**src/rtl/traffic_light_ctrl_multi.sv**
```systemverilog
// Highway / multi-local-road traffic light controller.
// Moore FSM with one shared state counter, round-robin grant among local roads and registered lamps.
module traffic_light_ctrl_multi #(
  parameter int NUM_LR       = 2,
  parameter int HW_GREEN_MIN = 70,
  parameter int LR_GREEN_T   = 25,
  parameter int YELLOW_T     = 15,
  parameter int ALL_RED_T    = 1
) (
  input  logic                                          clk,
  input  logic                                          rst_n,
  input  logic [NUM_LR-1:0]                             lr_has_car,
  output logic [2:0]                                    hw_light,
  output logic [3*NUM_LR-1:0]                           lr_light,
  output logic [((NUM_LR > 1) ? $clog2(NUM_LR) : 1)-1:0] lr_sel
);

  localparam int SEL_W  = (NUM_LR > 1) ? $clog2(NUM_LR) : 1;
  localparam int MAX_AB = (HW_GREEN_MIN > LR_GREEN_T) ? HW_GREEN_MIN : LR_GREEN_T;
  localparam int MAX_CD = (YELLOW_T > ALL_RED_T) ? YELLOW_T : ALL_RED_T;
  localparam int MAX_T  = (MAX_AB > MAX_CD) ? MAX_AB : MAX_CD;
  localparam int CNT_W  = $clog2(MAX_T + 1);

  localparam logic [CNT_W-1:0] HW_MIN_LAST = CNT_W'(HW_GREEN_MIN - 1);
  localparam logic [CNT_W-1:0] LR_G_LAST   = CNT_W'(LR_GREEN_T - 1);
  localparam logic [CNT_W-1:0] YEL_LAST    = CNT_W'(YELLOW_T - 1);
  localparam logic [CNT_W-1:0] AR_LAST     = CNT_W'(ALL_RED_T - 1);

  localparam logic [2:0] GREEN  = 3'b100;
  localparam logic [2:0] YELLOW = 3'b010;
  localparam logic [2:0] RED    = 3'b001;

  typedef enum logic [2:0] {HW_G, HW_Y, AR1, LR_G, LR_Y, AR2} state_t;

  state_t              state, state_nxt;
  logic [CNT_W-1:0]    cnt, cnt_nxt;
  logic [SEL_W-1:0]    sel_nxt, rr_pick;
  logic [2:0]          hw_nxt;
  logic [3*NUM_LR-1:0] lr_nxt;
  logic                rr_found;
  logic [NUM_LR-1:0]   rr_rot;
  int unsigned         rr_idx;

  function automatic logic [3*NUM_LR-1:0] lr_lamps(input state_t s, input logic [SEL_W-1:0] sel);
    logic [3*NUM_LR-1:0] v;
    v = '0;
    for (int unsigned i = 0; i < NUM_LR; i++) begin
      v[3*i +: 3] = RED;
      if (32'(sel) == i) begin
        if (s == LR_G)      v[3*i +: 3] = GREEN;
        else if (s == LR_Y) v[3*i +: 3] = YELLOW;
      end
    end
    return v;
  endfunction

  // First requesting road scanning from lr_sel+1, wrapping back to lr_sel itself last.
  always_comb begin
    rr_pick  = lr_sel;
    rr_found = 1'b0;
    rr_rot   = '0;
    rr_idx   = 0;
    for (int unsigned k = 1; k <= NUM_LR; k++) begin
      rr_idx = (32'(lr_sel) + k) % NUM_LR;
      rr_rot = lr_has_car >> rr_idx;
      if (!rr_found && rr_rot[0]) begin
        rr_pick  = SEL_W'(rr_idx);
        rr_found = 1'b1;
      end
    end
  end

  always_comb begin
    state_nxt = state;
    cnt_nxt   = cnt + 1'b1;
    sel_nxt   = lr_sel;
    unique case (state)
      HW_G: if (cnt == HW_MIN_LAST) begin
        cnt_nxt = cnt;
        if (|lr_has_car) begin
          state_nxt = HW_Y;
          cnt_nxt   = '0;
          sel_nxt   = rr_pick;
        end
      end
      HW_Y: if (cnt == YEL_LAST)  begin state_nxt = AR1;  cnt_nxt = '0; end
      AR1:  if (cnt == AR_LAST)   begin state_nxt = LR_G; cnt_nxt = '0; end
      LR_G: if (cnt == LR_G_LAST) begin state_nxt = LR_Y; cnt_nxt = '0; end
      LR_Y: if (cnt == YEL_LAST)  begin state_nxt = AR2;  cnt_nxt = '0; end
      AR2:  if (cnt == AR_LAST)   begin state_nxt = HW_G; cnt_nxt = '0; end
      default: begin state_nxt = HW_G; cnt_nxt = '0; end
    endcase
  end

  // Lamps are decoded from the next state so the registered outputs track the state register.
  always_comb begin
    hw_nxt = RED;
    if (state_nxt == HW_G)      hw_nxt = GREEN;
    else if (state_nxt == HW_Y) hw_nxt = YELLOW;
    lr_nxt = lr_lamps(state_nxt, sel_nxt);
  end

  always_ff @(posedge clk or negedge rst_n) begin
    if (!rst_n) begin
      state    <= HW_G;
      cnt      <= '0;
      lr_sel   <= '0;
      hw_light <= GREEN;
      lr_light <= {NUM_LR{RED}};
    end else begin
      state    <= state_nxt;
      cnt      <= cnt_nxt;
      lr_sel   <= sel_nxt;
      hw_light <= hw_nxt;
      lr_light <= lr_nxt;
    end
  end

endmodule

```
**config.mk**
```make
export PLATFORM = asap7
export DESIGN_NAME = traffic_light_ctrl_multi
export DESIGN_NICKNAME = d
export VERILOG_FILES = /design/src/rtl/traffic_light_ctrl_multi.sv
export SDC_FILE = /design/constraint.sdc
export NUM_CORES = 1
export LEC_CHECK = 0
export BUFFER_PORTS_ARGS = -buffer_cell BUFx2_ASAP7_75t_R
export CAP_MARGIN = 20
export CORE_UTILIZATION = 65
export CORNER = WC
export CTS_BUF_LIST = BUFx8_ASAP7_75t_R
export DETAILED_ROUTE_END_ITERATION = 16
export HOLD_SLACK_MARGIN = 12.0
export PLACE_DENSITY = 0.95
export REMOVE_ABC_BUFFERS = 1
export SYNTH_ARGS = -nofsm -noshare
export SYNTH_HDL_FRONTEND = slang
export SYNTH_SLANG_ARGS = --single-unit
export TNS_END_PERCENT = 10
```
**constraint.sdc**
```tcl
# times in ps, capacitances in fF
create_clock -name clk -period 898 [get_ports clk]
set_clock_uncertainty 15 [all_clocks]
set_input_delay 179.6 -clock clk [delete_from_list [all_inputs] [get_ports clk]]
set_output_delay 179.6 -clock clk [all_outputs]
set_load 5 [all_outputs]
```
==> results of run 1 <==
[synth_stat cells]
cell         count
AO22x1           1
AND3x1          13
OA22x2           1
DFFASRHQNx1     20
OR4x1            5
XNOR2x2          1
AO32x1           3
BUFx6f           4
OR3x1            4
INVx1           22
NAND3x1          3
OR2x2            5
AND2x2           9
AND4x2           2
AND4x1           2
AND5x1           2
BUFx3            1
NOR2x1           3
NAND2x1          8
OA21x2           2
BUFx2            2
NOR2x2           1
AND3x2           1
OR5x1            3
OA31x2           1
AO21x1           2
AOI22x1          2
TIEHIx1          1
[final timing paths]
check	slack [ps]	depth (start not counted)	endpoint	start
max reg2reg	454	5	hw_light[2]	cnt[0]
max	454	5	hw_light[2]	cnt[0]
min	101	1	cnt[1]	cnt[1]
max in group asynchronous	680	1	lr_light[3]	rst_n
min reg2reg	101	1	cnt[1]	cnt[1]
min in group asynchronous	120	1	hw_light[0]	rst_n
[power by group through the flow]
stage / registers [mW] / clock network, mW / logic (mW)
global route: 0.0140 / 0.0158 / 0.00148
CTS: 0.0140 / 0.0149 / 0.00134
detailed placement: 0.0143 / 0 / 0.00133
finish: 0.0140 / 0.0147 / 0.00138
floorplan: 0.0143 / 0 / 0.000690
global placement: 0.0143 / 0 / 0.00132
[cell usage in the layout (no fill, tap or decap), types with 3 or more instances in the layout]
cell type / instances
AND2x2: 9
AND3x1: 13
AO32x1: 3
BUFx2: 13
BUFx8: 3
DFFASRHQNx1: 20
INVx1: 22
NAND2x1: 8
NAND3x1: 3
NOR2x1: 3
OR2x2: 5
OR3x1: 4
OR4x1: 5
OR5x1: 3
TIEHIx1: 20
[worst max-delay path: cells and delay by family, from the launching register on]
kind,cells,cell delay (ps)
AOI/OAI and AO/OA,1,63
DFF,1,129
and+or+nand+nor,4,207
[kinds of logic after synthesis]
| kind of cell | count (synthesis) |
|---|---|
| flip-flops | 20 |
| other | 1 |
| buffers and inverters | 29 |
| AO/OA/AOI/OAI | 12 |
| XOR/XNOR | 1 |
| AND/OR/NAND/NOR | 61 |
[stage by stage]
stage	instances	cell area (um^2)	util, %
floorplan	136	17.0	-
global placement	185	19.0	77.1
detailed placement	185	19.0	77.1
CTS	188	19.6	79.3
global route	188	19.6	79.3
finish	188	19.6	79.3
[state kept, by name (all words and copies together), names as in the netlist]
register and flops:
cnt 7, hw_light 3, lr_light 6, lr_sel 1, state 3
[area by class of cell]
| cell class | instances | area, um^2 |
|---|---|---|
| clock buffers | 3 | 0.525 |
| fillers | 103 | 5.12 |
| inverters | 22 | 0.962 |
| multi-input cells | 74 | 7.61 |
| flip-flops and latches | 20 | 7.58 |
| well taps | 36 | 1.05 |
| tie cells | 20 | 0.875 |
| repair buffers | 13 | 0.948 |
[metal layers]
layer | share of wire, % | wire, um | track usage [%]
M2 | 30 | 82 | 15.1
M3 | 55 | 149 | 16.2
M4 | 12 | 32 | 2.25
M5 | 2.9 | 8 | 3.07
M6 | 0 | 0 | 0
M7 | 0 | 0 | 0
==> flow_summary.toml, run 1 <==
[timing]
finalCritPeriodShare_pct = 49.5
tns_ps = 0
holdWs_ps = 101
fin_crit_ps = 444
setup_viol = 0
fmax_mhz = 2250
report.final.slew_viol_count = 0
tightest_slew_ps = 134
finalHoldViolCount = 0
worst_slack_ps = 454
max_slew_margin_pct = 58.0
rsz0062_at_grt = "no"

[global_routing]
grt_max_degree = 21
grt_pass1_wl_um = 485
track_usage_pct = 7.54
grt_overflow_total = 0
grt_pass1_vias = 1128

[final_layout]
diodes = 0
drive_above_1_share_pct = 25.7
finalNetCount = 158
areaGrowthSynthToFinish_pct = 14.9

[clock_network]
clk_latency_ps = 63
cts-root-buf = "BUFx8"
cts_tree = "done"
cts_max_level = 1
cts_sinks = 20
path_clk_slew_ps = 20
postCtsSetupRepairBufs = 0
cts_made_buffers = 3
clockBufferDepth = 2
cts_resized = 0
cts_hold_buf = 0

[critical_path]
critPathSlowestCell = "DFFASRHQNx1"
cp.arrival_ps = 463
crit_fanout = 8
startpoint_type = "flop"
crit_type = "reg -> reg"
path_cells = "NAND3x1, OR5x1, AO32x1, OR4x1, NOR2x2"
max_stage_delay_ps = 129
end_kind = "flop"
crit_required_ps = 916

[yosys]
yosysTopAreaCell = "DFFASRHQNx1"
syn_avg_cell_area_um2 = 0.137
seq_area_frac_synth_pct = 44.6
ys_ff_latch = 20
synthXorXnorAreaFrac_pct = 0.943
synth_compound_area_share_pct = 8.91
synth_area_leaders = "DFFASRHQNx1 45%, AND3x1 6.7%, INVx1 5.7%, AND2x2 4.6%, NAND2x1 4.1%"
synth.distinct_cells = 28
synth_fa_ha_area_share_pct = 0
yosysWarnings = 1
synthSimpleGateAreaFrac_pct = 34.9
synth_comb_area_leader = "simple AND/OR/NAND/NOR gates"
netlist_area_um2 = 17.0
netlist_instances = 124
synth_top_area_share_pct = 44.6

[placement]
globalplace.congestion = 0.503
portBuffers = 13
dp_hpwl_um = 217
pre_cts_ws_ps = 457

[drt]
wire_per_inst_um = 1.45
drc = 0
drt_iter0_drc = 11
drtPass1Iterations = 2
antenna_left = 0
viasPerCell = 6.24
vias = 1174
routed_wirelength_um = 273

[pwr]
pwr-share-seq_pct = 46.5
power_mw = 0.0301
power_leakage_nw = 218
p_switching_mw = 0.00688
vdd_drop_max_mv = 1.20
intPower_mw = 0.0230
p_clk_share_pct = 48.9
combPwrFrac_pct = 4.6
power.density_nw_per_um2 = 1540
p_sw_share_pct = 22.8

[floorplanning]
ios = 14
rows = 18
start_util_pct = 69.0
dieArea_um2 = 50.6
die_h_um = 7.12
die_w_um = 7.12
core-area_um2 = 24.7

[hold_path]
min_path_type = "reg -> reg"

[status]
status = "complete, no violations"

[flow_run]
maxCapViolations = 0
Note: power is estimated with default switching activity, not from simulation.
==> inputs of run 2 (changes only) <==
--- a/config.mk
+++ b/config.mk
@@ -7,12 +7,12 @@
 export LEC_CHECK = 0
 export BUFFER_PORTS_ARGS = -buffer_cell BUFx2_ASAP7_75t_R
 export CAP_MARGIN = 20
-export CORE_UTILIZATION = 65
+export CORE_UTILIZATION = 60
 export CORNER = WC
 export CTS_BUF_LIST = BUFx8_ASAP7_75t_R
 export DETAILED_ROUTE_END_ITERATION = 16
 export HOLD_SLACK_MARGIN = 12.0
-export PLACE_DENSITY = 0.95
+export PLACE_DENSITY = 0.9
 export REMOVE_ABC_BUFFERS = 1
 export SYNTH_ARGS = -nofsm -noshare
 export SYNTH_HDL_FRONTEND = slang
==> constraint.sdc (replaced) <==
# times in ps, capacitances in fF
create_clock -name clk -period 420 [get_ports clk]
set_clock_uncertainty 15 [all_clocks]
set_input_delay 84 -clock clk [delete_from_list [all_inputs] [get_ports clk]]
set_output_delay 84 -clock clk [all_outputs]
set_load 5 [all_outputs]
==> run 2 against run 1 <==
Sequential power rose by 110%. Sequential share of layout area fell by 2.3 points. Flip-flop and latch count did not move. Via count rose by 6.8%. Largest cell class unchanged.
==> flow_summary.toml, run 2 (synthesis gave the netlist of run 1 again) <==
[status]
status = "complete, no violations"

[floorplanning]
core-area_um2 = 27.1
die_h_um = 7.33
die_w_um = 7.33
ios = 14
dieArea_um2 = 53.7
start_util_pct = 62.7
rows = 19

[clock_network]
clk_latency_ps = 63
path_clk_slew_ps = 22
cts_hold_buf = 0
cts_made_buffers = 3
cts-root-buf = "BUFx8"
cts_tree = "done"
cts_max_level = 1
cts_sinks = 20
clockBufferDepth = 2

[global_routing]
grt_overflow_total = 0
grt_pass1_wl_um = 551
track_usage_pct = 8.33
grt_pass1_vias = 1244
grt_max_degree = 21

[critical_path]
cp.arrival_ps = 439
crit_type = "reg -> reg"
path_cells = "AND4x2, NAND3x1, AO32x1, OR4x1, NOR2x2"
end_kind = "flop"
crit_required_ps = 439
crit_fanout = 6
critPathSlowestCell = "DFFASRHQNx1"
startpoint_type = "flop"
max_stage_delay_ps = 118

[timing]
finalCritPeriodShare_pct = 99.8
setup_viol = 0
max_slew_margin_pct = 57.3
tightest_slew_ps = 137
holdWs_ps = 24.4
rsz0062_at_grt = "yes"
finalHoldViolCount = 0
report.final.slew_viol_count = 0
worst_slack_ps = 0.644
fmax_mhz = 2380
fin_crit_ps = 419

[pwr]
power_mw = 0.0715
intPower_mw = 0.0554
pwr-share-seq_pct = 41.8
power_leakage_nw = 251
p_switching_mw = 0.0158
combPwrFrac_pct = 3.9
power.density_nw_per_um2 = 3440
vdd_drop_max_mv = 2.49
p_clk_share_pct = 54.3
p_sw_share_pct = 22.1

[final_layout]
diodes = 0
seq_area_um2 = 7.58
areaGrowthSynthToFinish_pct = 22.3
mostFrequentLayoutCell = "BUFx2"
largest_register = "cnt"
nFillCells = 124
finalNetCount = 171
final_cell_count_no_fill = 204
drive_above_1_share_pct = 33.7
reg_top3 = "cnt: 7 flops, lr_light: 6 flops"
mostFrequentLayoutCells = "24 x BUFx2, 20 x DFFASRHQNx1, 20 x TIEHIx1, 19 x INVx1, 13 x AND3x1"
largest_register_ffs = 7
multi_input_area_um2 = 7.61

[flow_run]
maxCapViolations = 0

[drt]
m2Wirelength_um = 90
routed_wirelength_um = 324
antenna_left = 0
vias = 1254
drtPass1Iterations = 4
wl_m3_um = 192
wire_per_inst_um = 1.59
drc = 0
drt_iter0_drc = 25
viasPerCell = 6.15
route.m4.wl_um = 34

[placement]
dp_hpwl_um = 250
pre_cts_ws_ps = -5.52
portBuffers = 13
place_inst = 197
globalplace.congestion = 0.497

[hold_path]
min_path_type = "in -> async"
==> run 2: cell types whose count changed in the layout (fill, tap and decap cells not counted), sizes merged <==
cell / change
BUF: +14
==> run 2: layout make-up <==
| cell class | count | area share [%] |
|---|---|---|
| multi-input combinational | 74 | 36.6 |
| sequential | 20 | 36.4 |
| timing repair buffer | 26 | 9.25 |
| tap | 38 | 5.33 |
| inverter | 22 | 4.84 |
| tie | 20 | 4.20 |
| clock buffer | 4 | 3.36 |
==> run 2: worst paths after layout <==
path	from	end	slack, ps	cells past startpoint
max	cnt[4]	hw_light[2]	0.6	5
min	rst_n	state[0]	24	1
max reg2reg	cnt[4]	hw_light[2]	0.6	5
min reg2reg	lr_sel	lr_light[0]	113	2
max in group asynchronous	rst_n	lr_light[0]	298	1
min in group clk	lr_has_car[1]	cnt[0]	73	3
==> run 2: routing by layer <==
| metal | vias up | share of wire (%) | GRT usage [%] |
|---|---|---|---|
| M1 | 482 | - | - |
| M2 | 668 | 28 | 14.9 |
| M5 | 0 | 1.5 | 1.98 |
| M3 | 92 | 59 | 21.0 |
| M4 | 12 | 10 | 2.01 |
| M6 | 0 | 0 | 0 |
| M7 | - | 0 | 0 |
==> run 2: stage by stage <==
stage,TNS [ps],utilization (%),cell area [um^2]
detailed placement,-5.52,73.0,19.8
global placement,0,73.0,19.8
floorplan,0,-,17.0
finish,0,76.6,20.8
global route,-16.5,76.6,20.8
CTS,0,76.4,20.7
==> run 2: repair_timing <==
item	4_1_cts	5_1_grt
pin swaps	0	1
setup buffers	3	0
hold endpoints to repair	0	0
gates resized for setup	0	4
endpoints found under the setup margin	3	6
==> run 2: power by group through the flow <==
stage	Sequential (mW)	Combinational (mW)	Clock (mW)
2_1_floorplan	0.0306	0.00132	0
3_3_place_gp	0.0306	0.00267	0
3_5_place_dp	0.0306	0.00273	0
4_1_cts	0.0299	0.00274	0.0389
5_1_grt	0.0299	0.00304	0.0399
6_report	0.0299	0.00280	0.0388
==> run 2: critical path, delay by kind of cell (launching register included) <==
family | cells | cell delay, ps
flip-flops | 1 | 118
AND/OR/NAND/NOR | 4 | 192
AO/OA/AOI/OAI | 1 | 64
==> inputs of run 3 (changes only) <==
==> constraint.sdc (replaced) <==
# times in ps, capacitances in fF
create_clock -name clk -period 420 [get_ports clk]
set_clock_uncertainty 15 [all_clocks]
set_input_delay 42 -clock clk [delete_from_list [all_inputs] [get_ports clk]]
set_output_delay 42 -clock clk [all_outputs]
set_load 5 [all_outputs]
==> run 3 against run 2 <==
The flow now finishes with violations (negative setup slack). Clock-buffer cell count unchanged. Worst hold slack got worse by 3.3 ps. Register-to-register slack got worse by 4 ps. Non-clock buffer count up 4. Die area unchanged. Total power rose by 0.61%. Final cell count is 2.0% higher. Largest cell class unchanged.
==> flow_summary.toml, run 3 (synthesis gave the netlist of run 1 again) <==
[floorplanning]
rows = 19
die_w_um = 7.33
core-area_um2 = 27.1
die_h_um = 7.33
ios = 14
start_util_pct = 62.7
dieArea_um2 = 53.7

[global_routing]
grt_pass1_vias = 1270
track_usage_pct = 8.47
grt_max_degree = 18
grt_overflow_total = 0
grt_pass1_wl_um = 559

[placement]
globalplace.congestion = 0.497
pre_cts_ws_ps = -5.52
portBuffers = 13
dp_hpwl_um = 250
place_area_um2 = 19.8

[critical_path]
crit_family = "simple AND/OR/NAND/NOR gates"
path_cells = "AND3x2, AND5x1, AO32x1, AND2x2, AND2x2"
crit_type = "reg -> reg"
r2r-start = "cnt[6]"
r2r_cells = 5
critPathSlowestCell = "DFFASRHQNx1"
r2r_end = "lr_light[1]"
cp.arrival_ps = 443
startpoint_type = "flop"
path_buf_inv = 0
path_depth = 5
end_kind = "flop"
max_stage_delay_ps = 114
cp_common_cell = "AND2x2"
startpoint = "cnt[6]"
crit_fanout = 5
r2r_setup_slack_ps = -4
timing.critical_path.to = "lr_light[1]"
crit_required_ps = 439

[timing]
setup_viol = 3
worst_slack_ps = -3.55
max_slew_margin_pct = 63.8
holdWs_ps = 21.1
finalCritPeriodShare_pct = 101
fin_crit_ps = 424
report.final.slew_viol_count = 0
fmax_mhz = 2360
rsz0062_at_grt = "yes"
tightest_slew_ps = 116
finalHoldViolCount = 0
tns_ps = -5.42

[flow_run]
maxCapViolations = 0

[drt]
viasPerCell = 6.37
wire_per_inst_um = 1.61
vias = 1324
drtPass1Iterations = 2
drc = 0
drt_iter0_drc = 20
routed_wirelength_um = 335
antenna_left = 0

[clock_network]
cts_tree = "done"
clockBufferDepth = 2
clk_latency_ps = 63
cts_sinks = 20
cts_made_buffers = 3
cts_max_level = 1
path_clk_slew_ps = 22
cts-root-buf = "BUFx8"

[final_layout]
drive_above_1_share_pct = 35.3
nFillCells = 120
fin_area_um2 = 21.1
largest_register = "cnt"
seq_area_um2 = 7.58
diodes = 0
mostFrequentLayoutCell = "BUFx2"
largest_register_ffs = 7
reg_top3 = "cnt: 7 flops, lr_light: 6 flops"
mostFrequentLayoutCells = "28 x BUFx2, 20 x DFFASRHQNx1, 20 x TIEHIx1, 19 x INVx1, 13 x AND3x1"
multi_input_area_um2 = 7.61
areaGrowthSynthToFinish_pct = 24.0
finalNetCount = 175

[pwr]
vdd_drop_max_mv = 2.50
pwr-share-seq_pct = 41.6
p_sw_share_pct = 22.1
power_leakage_nw = 255
p_switching_mw = 0.0159
p_clk_share_pct = 53.8
intPower_mw = 0.0558
combPwrFrac_pct = 4.6
power.density_nw_per_um2 = 3410

[hold_path]
min_path_type = "in -> async"

[status]
failed_checks = "negative setup slack"
status = "finished with violations"
==> run 3: worst min path at each step <==
stage | start | endpoint | depth (start not counted) | slack [ps]
global route | rst_n | hw_light[2] | 4 | 26
finish | rst_n | hw_light[2] | 4 | 21
CTS | rst_n | hw_light[2] | 4 | 22
detailed placement | rst_n | hw_light[0] | 1 | 55
floorplan | rst_n | hw_light[2] | 0 | -16
global placement | rst_n | hw_light[0] | 1 | 54
==> run 3: layer usage <==
layer  up-vias  track usage (%)  wire, um
M7           -                0         0
M6           0                0         0
M5           0             1.98         8
M4          19             2.01        35
M3         103             21.6       199
M2         712             14.9        92
M1         490                -         -
==> run 3: area by class of cell <==
class	count	share of cell area, %
flip-flops and latches	20	35.9
clock buffers	4	3.32
inverters	22	4.77
tie cells	20	4.15
well taps	38	5.25
repair buffers	30	10.5
multi-input cells	74	36.1
==> run 3: tightest hold or removal path, delay by kind of cell <==
family	cells	cell delay, ps
buf+inv	4	97
==> run 3: repair_timing <==
action	4_1_cts	5_1_grt
pin swaps	0	1
hold endpoints to repair	20	0
resized for setup	0	4
hold buffers	4	0
setup buffers	3	0
endpoints found under the setup margin	3	6
==> run 3: power groups by stage <==
stage	Sequential, mW	Combinational [mW]	Clock, mW
final	0.0299	0.00332	0.0387
after global routing	0.0299	0.00357	0.0399
after CTS	0.0299	0.00324	0.0389
after detailed placement	0.0306	0.00273	0
after global placement	0.0306	0.00267	0
after floorplan	0.0306	0.00132	0
==> run 3: stage by stage <==
step                      power [mW]  std cells  util [%]
after floorplan               0.0319        136         -
after global placement        0.0332        197      73.0
after detailed placement      0.0333        197      73.0
after CTS                     0.0720        208      77.5
after global routing          0.0733        208      77.7
final                         0.0719        208      77.7
